===== src/rtl/hc138_scan_pkg.sv =====
// ---------------------------------------------------------------------------
// hc138_scan_pkg
//   Shared types, constants and the channel-selection helper for the hc138
//   scan sequencer.
//   - state_t    : sequencer FSM states (IDLE, BLANK, DRIVE)
//   - ch_pick_t  : result of a channel search (found flag + channel index)
//   - EN_ON/OFF  : decoder enable patterns
//   - next_ch()  : next unmasked channel after 'cur', wrapping at num_ch
// ---------------------------------------------------------------------------
package hc138_scan_pkg;

  localparam int SEL_W  = 3;
  localparam int MAX_CH = 1 << SEL_W;

  localparam logic [2:0] EN_ON  = 3'b111;
  localparam logic [2:0] EN_OFF = 3'b000;

  typedef enum logic [1:0] {
    IDLE  = 2'd0,
    BLANK = 2'd1,
    DRIVE = 2'd2
  } state_t;

  typedef struct packed {
    logic             found;
    logic [SEL_W-1:0] ch;
  } ch_pick_t;

  // Searches cur+1, cur+2, ... (mod num_ch) for the first unmasked channel.
  // Offset num_ch lands back on 'cur', so a single unmasked channel picks
  // itself. Iterating from the far end and overwriting leaves the nearest hit.
  function automatic ch_pick_t next_ch(input logic [SEL_W-1:0]  cur,
                                       input logic [MAX_CH-1:0] mask,
                                       input int                num_ch);
    ch_pick_t         pick;
    int               idx;
    logic [SEL_W-1:0] idx_w;
    pick = '0;
    for (int k = MAX_CH; k >= 1; k--) begin
      if (k <= num_ch) begin
        idx = int'(cur) + k;
        if (idx >= num_ch) idx = idx - num_ch;
        idx_w = SEL_W'(idx);
        if (!mask[idx_w]) begin
          pick.found = 1'b1;
          pick.ch    = idx_w;
        end
      end
    end
    return pick;
  endfunction

endpackage


===== src/rtl/hc138_scan_seq_timer.sv =====
// ---------------------------------------------------------------------------
// scan_dwell_timer
//   Loadable down-counter shared by the BLANK and DRIVE phases. Loading N-1
//   makes the phase last N cycles; 'expired' marks the final cycle.
// Ports
//   clk, rst        clock, synchronous active-high reset
//   load, load_val  reload the counter on the next edge
//   count           current counter value
//   expired         count == 0 (last cycle of the current phase)
// ---------------------------------------------------------------------------
module scan_dwell_timer #(
  parameter int CNT_W = 4
) (
  input  logic             clk,
  input  logic             rst,
  input  logic             load,
  input  logic [CNT_W-1:0] load_val,
  output logic [CNT_W-1:0] count,
  output logic             expired
);

  // NOTE: sequential state is written only with non-blocking assignments so
  // every flop samples pre-edge values regardless of block ordering.
  always_ff @(posedge clk) begin
    if (rst)                count <= '0;
    else if (load)          count <= load_val;
    else if (count != '0)   count <= count - CNT_W'(1);
  end

  assign expired = (count == '0);

endmodule


===== src/rtl/hc138_scan_seq.sv =====
// ---------------------------------------------------------------------------
// hc138_scan_seq
//   Scan sequencer feeding an hc138 3-to-8 decoder. Steps the select
//   round-robin, holding each channel enabled for DWELL_CYCLES with a
//   BLANK_CYCLES gap (decoder disabled) before it, so the select never moves
//   while the decoder is on. All outputs come straight from flops.
// Configuration
//   HC138_SCAN_MASK_EN : adds ch_mask; masked channels are skipped entirely.
// Ports
//   clk          clock, rising edge
//   rst          synchronous active-high reset (overrides run)
//   run          1 = scan, 0 = return to IDLE on the next edge
//   dec_sel      decoder select (A[2:0])
//   dec_en       decoder enables, 3'b111 on / 3'b000 blanked
//   step_strobe  pulse on the first DRIVE cycle of each channel
//   frame_done   pulse on the last DRIVE cycle of the last channel in a frame
//   busy         1 whenever the FSM is not IDLE
//   ch_mask      (mask build only) bit i = 1 skips channel i
// ---------------------------------------------------------------------------
module hc138_scan_seq
  import hc138_scan_pkg::*;
#(
  parameter int NUM_CH       = 8,
  parameter int DWELL_CYCLES = 1000,
  parameter int BLANK_CYCLES = 4
) (
  input  logic             clk,
  input  logic             rst,
  input  logic             run,
  output logic [SEL_W-1:0] dec_sel,
  output logic [2:0]       dec_en,
  output logic             step_strobe,
  output logic             frame_done,
  output logic             busy
`ifdef HC138_SCAN_MASK_EN
  ,
  input  logic [7:0]       ch_mask
`endif
);

  localparam int MAX_LEN = (DWELL_CYCLES > BLANK_CYCLES) ? DWELL_CYCLES : BLANK_CYCLES;
  localparam int CNT_W   = $clog2(MAX_LEN + 1);

  localparam logic [CNT_W-1:0] DWELL_LOAD = CNT_W'(DWELL_CYCLES - 1);
  localparam logic [CNT_W-1:0] BLANK_LOAD = CNT_W'((BLANK_CYCLES > 0) ? BLANK_CYCLES - 1 : 0);

  logic [MAX_CH-1:0] mask;

`ifdef HC138_SCAN_MASK_EN
  assign mask = ch_mask;
`else
  assign mask = '0;
`endif

  state_t           state_q, state_d;
  logic [SEL_W-1:0] sel_d;
  logic             parked_q, parked_d;   // sitting in BLANK because every channel is masked
  logic             load;
  logic [CNT_W-1:0] load_val;
  logic [CNT_W-1:0] cnt, next_cnt;
  logic             expired;
  logic             go_target;
  ch_pick_t         target, first_pick, step_pick, last_pick;
  logic             is_last;
  logic             step_d, frame_d;

  scan_dwell_timer #(.CNT_W(CNT_W)) u_timer (
    .clk      (clk),
    .rst      (rst),
    .load     (load),
    .load_val (load_val),
    .count    (cnt),
    .expired  (expired)
  );

  // NOTE: every signal assigned here gets a default first, so no path leaves
  // one unassigned and no latch is inferred.
  always_comb begin
    state_d    = state_q;
    sel_d      = dec_sel;
    parked_d   = parked_q;
    load       = 1'b0;
    load_val   = DWELL_LOAD;
    go_target  = 1'b0;
    target     = '0;
    first_pick = next_ch(SEL_W'(NUM_CH - 1), mask, NUM_CH);
    step_pick  = next_ch(dec_sel, mask, NUM_CH);

    case (state_q)
      IDLE: begin
        if (run) begin
          go_target = 1'b1;
          target    = first_pick;
        end
      end
      BLANK: begin
        if (!run) begin
          state_d  = IDLE;
          sel_d    = '0;
          parked_d = 1'b0;
        end else if (parked_q) begin
          // Re-evaluated every cycle; stays parked until something unmasks.
          go_target = 1'b1;
          target    = first_pick;
        end else if (expired) begin
          state_d  = DRIVE;
          load     = 1'b1;
          load_val = DWELL_LOAD;
        end
      end
      DRIVE: begin
        if (!run) begin
          state_d  = IDLE;
          sel_d    = '0;
          parked_d = 1'b0;
        end else if (expired) begin
          go_target = 1'b1;
          target    = step_pick;
        end
      end
      default: begin
        state_d  = IDLE;
        sel_d    = '0;
        parked_d = 1'b0;
      end
    endcase

    // Moving to a new channel: the select changes only here, i.e. on entry
    // to BLANK, or straight into DRIVE when there is no blanking gap.
    if (go_target) begin
      if (!target.found) begin
        state_d  = BLANK;
        sel_d    = '0;
        parked_d = 1'b1;
      end else if (BLANK_CYCLES == 0) begin
        state_d  = DRIVE;
        sel_d    = target.ch;
        parked_d = 1'b0;
        load     = 1'b1;
        load_val = DWELL_LOAD;
      end else begin
        state_d  = BLANK;
        sel_d    = target.ch;
        parked_d = 1'b0;
        load     = 1'b1;
        load_val = BLANK_LOAD;
      end
    end

    // Strobes are registered, so they are decided one edge early from the
    // counter value the timer will hold after this edge.
    next_cnt  = load ? load_val : (expired ? '0 : cnt - CNT_W'(1));
    last_pick = next_ch(sel_d, mask, NUM_CH);
    is_last   = last_pick.found && (last_pick.ch <= sel_d);
    step_d    = (state_d == DRIVE) && load;
    frame_d   = (state_d == DRIVE) && (next_cnt == '0) && is_last;
  end

  always_ff @(posedge clk) begin
    if (rst) begin
      state_q     <= IDLE;
      parked_q    <= 1'b0;
      dec_sel     <= '0;
      dec_en      <= EN_OFF;
      step_strobe <= 1'b0;
      frame_done  <= 1'b0;
      busy        <= 1'b0;
    end else begin
      state_q     <= state_d;
      parked_q    <= parked_d;
      dec_sel     <= sel_d;
      dec_en      <= (state_d == DRIVE) ? EN_ON : EN_OFF;
      step_strobe <= step_d;
      frame_done  <= frame_d;
      busy        <= (state_d != IDLE);
    end
  end

endmodule


===== config.mk =====
export PLATFORM = asap7
export DESIGN_NAME = hc138_scan_seq
export DESIGN_NICKNAME = d
export VERILOG_FILES = /design/src/rtl/hc138_scan_pkg.sv /design/src/rtl/hc138_scan_seq_timer.sv /design/src/rtl/hc138_scan_seq.sv
export SDC_FILE = /design/constraint.sdc
export NUM_CORES = 1
export LEC_CHECK = 0
export ABC_AREA = 1
export BUFFER_PORTS_ARGS = -buffer_cell BUFx4_ASAP7_75t_R
export CAP_MARGIN = 20
export CORE_ASPECT_RATIO = 1.2
export CORE_UTILIZATION = 54
export CORNER = TC
export CTS_BUF_LIST = BUFx4_ASAP7_75t_R
export DETAILED_ROUTE_END_ITERATION = 16
export GPL_TIMING_DRIVEN = 1
export HOLD_SLACK_MARGIN = 15.0
export PLACE_DENSITY = 0.87
export SETUP_SLACK_MARGIN = 5.0
export SYNTH_ARGS = -nofsm -noshare
export SYNTH_HDL_FRONTEND = slang
export SYNTH_SLANG_ARGS = --single-unit
export TNS_END_PERCENT = 10

===== constraint.sdc =====
# times in ps, capacitances in fF
create_clock -name clk -period 485 [get_ports clk]
set_input_delay 72.75 -clock clk [delete_from_list [all_inputs] [get_ports clk]]
set_output_delay 72.75 -clock clk [all_outputs]
set_load 1 [all_outputs]

==> impl_metrics.csv, run 1 <==
group,metric,value,unit
finish,nFillCells,153,
timing,setup_tns,0,ps
setup_path,endpoint_kind,"register",
placement,globalplace.congestion,0.498,
timing,rsz0062_at_grt,"false",
setup_path,cpPeakStageDelay,69,ps
min_path,hp-class,"in -> reg",
logic_synthesis,syn_nets,133,
setup_path,startpoint_type,"register",
pwr,powerDensity,15100,nW/µm²
timing,fmax,3420,MHz
logic_synthesis,synth_comb_area_leader,"simple AND/OR/NAND/NOR gates",
logic_synthesis,synth_area,15.8,µm²
logic_synthesis,syn_inst,130,
timing,finalHoldViolCount,0,
min_path,min_to,"dec_sel[0]",
logic_synthesis,ys_seq_area_share,33.2,%
floorplan,start_util,57.3,%
placement,portBuffers,11,
floorplan,die_h,7.92,µm
global_routing,grt_util_all_layers,5.72,%
status,outcome,"finished clean",
setup_path,crit_arrival,332,ps
setup_path,path_common_cell,"NAND2x2",
floorplan,num_io_pins,12,
logic_synthesis,synth_compound_area_share,16.1,%
route,drt_iter0_drc,10,
run,cap_viol_max_count,0,
finish,drive_gt1_share,32.9,%
setup_path,rrSetupSlack,193,ps
setup_path,cpMaxStageDelayCell,"DFFHQNx1",
logic_synthesis,ys_top_cells_by_area,"DFFHQNx1 33%, NOR2x1 7.2%, INVx1 6.6%",
timing,slew_headroom,79.5,%
global_routing,grt_max_degree,10,
setup_path,path_buf_inv,0,
logic_synthesis,synth_area_per_cell,0.121,µm²
finish,area_growth,15.0,%
global_routing,grt_pass1_vias,973,
floorplan,die_x,6.94,µm
clock_network,ctsHoldBuffers,0,
placement,dp_hpwl,198,µm
clock_network,clockBufferDepth,2,
logic_synthesis,synthAdderAreaFrac,0.831,%
timing,slew_violations,0,
timing,clock_skew,2.55,ps
clock_network,cts-root-buf,"BUFx4",
timing,worstMarginPinSlew,65.6,ps
logic_synthesis,yosys_warnings,1,
setup_path,worstPathCellList,"NAND2x2, NOR2x2, NAND2x2, OAI21x1, NAND2x2, NAND2x1, AOI21x1, NAND3x1, NOR2x1",
finish,diodes,0,
clock_network,tritoncts,"done",
route,post-route-drc-count,0,
clock_network,path_clk_slew,20,ps
setup_path,rr_endpoint,"frame_done",
logic_synthesis,synth_area_leader_cell,"DFFHQNx1",
logic_synthesis,synthTopCellsByCount,"24 x INVx1, 18 x DFFHQNx1, 13 x NOR2x1",
clock_network,cts_setup_buffers,0,
pwr,ir_worst_vdd,7.57,mV
route,wl_per_cell,1.26,µm
floorplan,die-area,55.0,µm²
route,wl,229,µm
logic_synthesis,synth_seq_cells,18,
clock_network,htree_levels,1,
setup_path,crit_path_max_fanout,7,
clock_network,cts_resized,0,
floorplan,core_area,27.6,µm²
clock_network,cts_made_buffers,3,
route,ant_nets,0,
min_path,hp-start,"rst",
setup_path,reg2reg_from,"u_timer.count[1]",
timing,whs,43.3,ps
timing,period_needed,292,ps
floorplan,fp-row-count,21,
placement,postPlaceCellArea,17.8,µm²
route,drt-pass1-iter-count,2,
timing,period_share,60.3,%
clock_network,insertion_delay,51,ps
timing,final-setup-viol-count,0,
global_routing,gr-total-overflow,0,
pwr,p_leak,15.0,nW
setup_path,crit_required,524,ps
route,vias,1003,
setup_path,path_class,"reg -> reg",
setup_path,r2r_cells,9,
clock_network,cts.sinks,18,
finish,final_cell_area,18.2,µm²
finish,final_net_count,145,
logic_synthesis,yosysUniqueCellTypes,27,
min_path,hold_depth,2,
route,viasPerCell,5.51,
setup_path,critPathTopFamily,"simple AND/OR/NAND/NOR gates",
logic_synthesis,synth-simple-area-share,35.5,%
global_routing,grt_pass1_wl,395,µm
logic_synthesis,synthXorXnorAreaFrac,4.06,%
logic_synthesis,synth_top_area_share,33.2,%
pwr,total_power,273,µW
logic_synthesis,synthFlopType,"DFFHQNx1",
logic_synthesis,synthArstFlopShare,0,%
logic_synthesis,synth_most_common_cell,"INVx1",
-- cell usage in the layout, fill, tap and decap left out, drive strengths merged --
master	Yosys	layout
AO21	6	6
AND2	7	7
AOI21	5	5
AND4	1	1
XOR2	4	4
NAND2	18	18
AOI211	1	1
NOR2	15	15
OR3	1	1
MAJ	1	1
OA21	4	4
AND3	3	3
DFFHQN	18	18
INV	28	28
OAI21	6	6
OR5	1	1
OR4	1	1
BUF	4	14
OAI22	1	1
NAND3	3	3
NOR3	2	2
-- report_power, final --
part	internal [mW]	total, mW	switching (mW)	leakage [nW]
Clock	0.0113	0.0241	0.0129	0.358
Sequential	0.0685	0.0803	0.0118	4.01
Combinational	0.0685	0.169	0.100	10.6
Total	0.148	0.273	0.125	15.0
-- state kept, by name, summed over array words and instances, names as in the netlist --
name / flops
busy: 1
dec_en: 1
dec_sel: 3
frame_done: 1
state_q: 1
step_strobe: 1
u_timer.count: 10
-- final cells by class --
cell class	count	area [µm²]	area share, %
tap	42	1.22	6.75
inverter	28	1.33	7.31
timing repair buffer	11	1.12	6.18
sequential	18	5.25	28.9
multi-input combinational	80	8.92	49.2
clock buffer	3	0.306	1.69
-- metrics by stage --
step	instances	setup WS (ps)	utilization [%]
2_1_floorplan	130	207	-
3_3_place_gp	179	192	64.8
3_5_place_dp	179	190	64.8
4_1_cts	182	191	65.9
5_1_grt	182	180	65.9
6_report	182	193	65.9
-- worst max-delay path by stage --
stage,from,endpoint,depth (start not counted)
after global placement,u_timer.count[1],frame_done,9
after global routing,u_timer.count[1],frame_done,9
after detailed placement,u_timer.count[1],frame_done,9
final,u_timer.count[1],frame_done,9
after CTS,u_timer.count[1],frame_done,9
after floorplan,u_timer.count[1],frame_done,9
-- kinds of logic after synthesis --
| kind of cell | count (synthesis) |
|---|---|
| adder cells (fa/ha/maj) | 1 |
| flip-flops | 18 |
| buffers and inverters | 32 |
| AO/OA/AOI/OAI | 23 |
| AND/OR/NAND/NOR | 52 |
| XOR/XNOR | 4 |
-- layer usage --
layer | up-vias | GRT usage (%) | wire length, µm
M7 | - | 0 | 0
M5 | 0 | 3.27 | 11
M4 | 12 | 2.01 | 17
M2 | 530 | 11.1 | 84
M6 | 0 | 0 | 0
M1 | 419 | - | -
M3 | 42 | 11.7 | 116
No activity file was read; power rests on OpenSTA's default activity.
==> inputs of run 2 (changes only) <==
Clock period 485 ps to 290 ps, I/O delays scaled along.
==> run 2 against run 1 <==
Net effect:
- combinational power is 82% higher
- power is 76% higher
- worst setup slack worse by 180 ps
- largest power group unchanged
- critical path type unchanged
- critical endpoint is now u_timer.count[4]
- die area stayed put
- highest routed layer unchanged
==> impl_metrics.csv, run 2 (synthesized netlist as in run 1, its figures left out) <==
group,metric,value,unit
status,outcome,"finished clean",
route,viasPerCell,5.63,
floorplan,num_io_pins,12,
finish,diodes,0,
setup_path,crit_arrival,316,ps
setup_path,worstPathCellList,"NAND2x2, NOR2x2, BUFx6f, NAND3x2, INVx4, NAND2x1, NAND2x2, AO21x1, AOI211x1",
clock_network,cts.sinks,18,
clock_network,tritoncts,"done",
clock_network,insertion_delay,52,ps
pwr,powerDensity,25000,nW/µm²
timing,period_share,95.4,%
run,cap_viol_max_count,0,
timing,final-setup-viol-count,0,
floorplan,start_util,57.3,%
timing,finalHoldViolCount,0,
floorplan,fp-row-count,21,
timing,period_needed,277,ps
pwr,ir_worst_vdd,16.1,mV
clock_network,cts_made_buffers,3,
setup_path,path_buf_inv,2,
route,dr.max_layer_used,"M5",
route,wl,263,µm
timing,whs,30.1,ps
setup_path,cpPeakStageDelay,65,ps
finish,drive_gt1_share,39.7,%
route,vias,1086,
finish,final_net_count,155,
route,ant_nets,0,
setup_path,path_class,"reg -> reg",
setup_path,cpMaxStageDelayCell,"DFFHQNx1",
setup_path,startpoint_type,"register",
global_routing,grt_util_all_layers,6.10,%
route,wl_per_cell,1.36,µm
finish,final_cell_area,19.3,µm²
global_routing,gr-total-overflow,0,
placement,globalplace.congestion,0.502,
setup_path,path_common_cell,"NAND2x2",
floorplan,die_x,6.94,µm
timing,setup_tns,0,ps
floorplan,core_area,27.6,µm²
placement,postPlaceCellArea,18.1,µm²
finish,final_cell_count_no_fill,193,
finish,area_growth,22.0,%
finish,final_core_util,69.9,%
timing,slew_violations,0,
setup_path,crit_path_max_fanout,6,
setup_path,critPathTopFamily,"simple AND/OR/NAND/NOR gates",
finish,mostFrequentLayoutCell,"INVx1",
placement,dp_hpwl,206,µm
route,drt_iter0_drc,6,
global_routing,grt_pass1_vias,1041,
clock_network,cts-root-buf,"BUFx4",
global_routing,grt_max_degree,11,
min_path,hp-class,"in -> reg",
timing,clock_skew,2.49,ps
setup_path,endpoint_kind,"register",
finish,largest_reg_flops,10,
finish,regMostFlops,"u_timer.count",
clock_network,path_clk_slew,21,ps
pwr,p_leak,16.6,nW
clock_network,clockBufferDepth,2,
timing,worstMarginPinSlew,58.6,ps
route,m4_length,18,µm
clock_network,htree_levels,1,
timing,rsz0062_at_grt,"true",
setup_path,crit_required,329,ps
route,post-route-drc-count,0,
placement,portBuffers,11,
placement,dp_cells,182,
floorplan,die-area,55.0,µm²
timing,fmax,3620,MHz
timing,slew_headroom,81.7,%
global_routing,grt_pass1_wl,425,µm
finish,top_regs,"u_timer.count: 10 flops, dec_sel: 3 flops",
finish,final_cell_mix,"23 x INVx1, 18 x DFFHQNx1, 14 x BUFx4",
route,wl_m3,143,µm
route,drt-pass1-iter-count,2,
floorplan,die_h,7.92,µm
route,wl_m2,92,µm
==> run 2: cell types whose count changed in the layout (fill, tap and decap cells not counted), sizes merged <==
cell / previous run / this run
BUF: 14 / 24
INV: 28 / 29
==> run 2: worst paths after layout <==
kind	cells past startpoint	slack [ps]	from	end
max	9	13	u_timer.count[3]	u_timer.count[4]
min	3	30	rst	dec_sel[0]
max reg2reg	9	13	u_timer.count[3]	u_timer.count[4]
min reg2reg	3	79	dec_sel[1]	dec_sel[1]
==> run 2: final cells by class <==
| class | count | area (µm²) |
|---|---|---|
| multi-input combinational | 80 | 9.04 |
| fill | 143 | 8.30 |
| sequential | 18 | 5.25 |
| timing repair buffer | 21 | 2.04 |
| inverter | 28 | 1.34 |
| tap | 42 | 1.22 |
| clock buffer | 3 | 0.306 |
| clock inverter | 1 | 0.0583 |
==> run 2: power breakdown <==
group | total, mW | internal, mW | switching, mW
clock | 0.0435 | 0.0197 | 0.0238
combinational | 0.308 | 0.136 | 0.172
sequential | 0.130 | 0.112 | 0.0178
==> run 2: what timing repair did <==
action	4_1_cts	5_1_grt
hold endpoints to repair	2	0
setup endpoints to repair	0	1
setup buffers	0	6
hold buffers	1	0
gates resized for setup	0	3
==> run 2: per-layer routing <==
layer,vias up,GRT usage [%]
M7,-,0
M6,0,0
M5,0,2.87
M4,15,2.01
M3,50,13.1
M2,581,11.7
M1,440,-
==> run 2: worst reg2reg max path, stage by stage (launching register included) <==
cell      delay [ps]
DFFHQNx1          65
NAND2x2           27
NOR2x2            22
BUFx6f            23
NAND3x2           23
INVx4             17
NAND2x1           28
NAND2x2           19
AO21x1            28
AOI211x1          14
==> run 2: stage by stage <==
step,setup WS (ps),power (mW)
global route,4.07,0.496
finish,13.5,0.481
CTS,10.1,0.473
detailed placement,8.20,0.431
floorplan,11.7,0.394
global placement,14.5,0.428
==> inputs of run 3 (changes only) <==
Settings changed: CORE_UTILIZATION 54 to 35, PLACE_DENSITY 0.87 to 0.65, SLEW_MARGIN set to 25.
==> run 3 against run 2 <==
Net effect:
- clock skew about the same
- sequential share of layout area increased by 0.27 points
- first-iteration DRC count shrank 17%
- clock power rose by 0.9%
- final area is 0.98% lower
- worst setup slack better by 2.2 ps
- register-to-register slack gained 2 ps
- via count fell by 5.9%
- critical path depth increased by 1
- sequential power increased by 3%
- combinational power shrank 2%
==> impl_metrics.csv, run 3 (synthesized netlist as in run 1, its figures left out) <==
group,metric,value,unit
clock_network,clockBufferDepth,2,
timing,fmax,3650,MHz
setup_path,startpoint,"u_timer.count[1]",
setup_path,startpoint_type,"register",
min_path,hold_depth,3,
finish,largest_reg_flops,10,
status,outcome,"finished clean",
finish,layout.area.seq,5.25,µm²
floorplan,die_h,9.36,µm
timing,finalHoldViolCount,0,
placement,dpl_worst_slack,10.1,ps
clock_network,insertion_delay,52,ps
setup_path,reg2reg_from,"u_timer.count[1]",
finish,area_growth,20.8,%
placement,portBuffers,11,
timing,clock_skew,2.50,ps
finish,final_cell_mix,"24 x INVx1, 18 x DFFHQNx1, 14 x BUFx4",
timing,period_share,94.6,%
global_routing,gr-total-overflow,0,
setup_path,crit_required,331,ps
route,wl_m2,91,µm
route,ant_nets,0,
clock_network,path_clk_slew,22,ps
setup_path,endpoint_kind,"register",
finish,drive_gt1_share,36.1,%
floorplan,num_io_pins,12,
pwr,ir_worst_vdd,3.90,mV
floorplan,die-area,76.1,µm²
timing,period_needed,274,ps
setup_path,crit_path_max_fanout,6,
finish,regMostFlops,"u_timer.count",
global_routing,grt_max_degree,11,
route,dr.max_layer_used,"M5",
finish,diodes,0,
setup_path,path_class,"reg -> reg",
clock_network,cts_resized,0,
run,cap_viol_max_count,0,
timing,slew_violations,0,
global_routing,grt_util_all_layers,4.32,%
timing,final-setup-viol-count,0,
clock_network,cts-root-buf,"BUFx4",
timing,whs,28.4,ps
route,drt_iter0_drc,5,
floorplan,start_util,36.9,%
timing,fin_ws,15.7,ps
timing,worstMarginPinSlew,59.9,ps
setup_path,r2r_cells,10,
timing,rsz0062_at_grt,"false",
min_path,hp-class,"in -> reg",
route,wl,245,µm
clock_network,htree_levels,1,
global_routing,grt_pass1_vias,1006,
setup_path,crit_arrival,315,ps
route,m4_length,14,µm
route,drt-pass1-iter-count,2,
finish,multi_input_area,8.92,µm²
setup_path,rrSetupSlack,16,ps
clock_network,tritoncts,"done",
route,vias,1022,
pwr,powerDensity,25100,nW/µm²
setup_path,rr_endpoint,"frame_done",
finish,final_net_count,151,
placement,globalplace.congestion,0.488,
finish,top_regs,"u_timer.count: 10 flops, dec_sel: 3 flops",
clock_network,cts.sinks,18,
global_routing,grt_pass1_wl,420,µm
finish,mostFrequentLayoutCell,"INVx1",
placement,dp_hpwl,204,µm
pwr,p_leak,15.9,nW
route,wl_per_cell,1.23,µm
floorplan,core_area,42.8,µm²
route,post-route-drc-count,0,
finish,nFillCells,219,
timing,slew_headroom,81.3,%
timing,setup_tns,0,ps
floorplan,fp-row-count,26,
route,viasPerCell,5.14,
route,wl_m3,130,µm
setup_path,endpoint,"frame_done",
floorplan,die_x,8.13,µm
clock_network,cts_made_buffers,3,
-- run 3: cell count changes in the layout (fill, tap and decap cells not counted) --
cell and change:
INVx1 +1, INVx2 -1, NOR2x1 +1, NAND2x2 -1, BUFx3 -4, NAND2x1 +1, NOR2x2 -1
-- run 3: how the worst min path moves through the flow --
| stage | startpoint | end | slack [ps] |
|---|---|---|---|
| floorplan | rst | dec_sel[0] | 67 |
| global placement | rst | dec_sel[0] | 71 |
| detailed placement | rst | dec_sel[0] | 71 |
| CTS | rst | dec_sel[0] | 28 |
| global route | rst | dec_sel[0] | 29 |
| finish | rst | dec_sel[0] | 28 |
-- run 3: layout make-up --
class / instances / share of cell area [%]
Multi-Input combinational cell: 80 / 46.8
Timing Repair Buffer: 17 / 8.87
Clock buffer: 3 / 1.61
Clock inverter: 1 / 0.306
Tap cell: 52 / 7.95
Inverter: 28 / 6.96
Sequential cell: 18 / 27.5
-- run 3: per-stage QoR --
step           area, µm²  std cells  utilization [%]  power [mW]
5_1_grt             19.1        199             44.5       0.497
3_3_place_gp        18.4        192             43.0       0.431
3_5_place_dp        18.4        192             43.0       0.431
2_1_floorplan       15.8        130                -       0.394
4_1_cts             18.8        197             44.0       0.473
6_report            19.1        199             44.5       0.479
-- run 3: timing repair --
item / 4_1_cts / 5_1_grt
setup buffers: 0 / 2
hold endpoints to repair: 2 / 0
endpoints found under the setup margin: 0 / 1
hold buffers: 1 / 0
-- run 3: metal layers --
| layer | vias to the layer above | GRT usage, % |
|---|---|---|
| M1 | 432 | - |
| M3 | 42 | 9.24 |
| M4 | 11 | 1.25 |
| M7 | - | 0 |
| M6 | 0 | 0 |
| M5 | 0 | 1.82 |
| M2 | 537 | 8.58 |
-- run 3: power by group --
part	internal (mW)	switching, mW	total (mW)
Sequential	0.114	0.0197	0.134
Combinational	0.130	0.172	0.301
Clock	0.0197	0.0242	0.0439
Total	0.264	0.215	0.479
-- run 3: critical path, stage by stage (launching register included) --
cell	delay, ps
DFFHQNx1	68
NAND2x2	25
NOR2x2	23
NAND2x2	18
OAI21x1	19
NAND2x2	34
BUFx6f	26
NAND3x1	9
NOR2x1	15
AOI21x1	11
NOR2x1	12
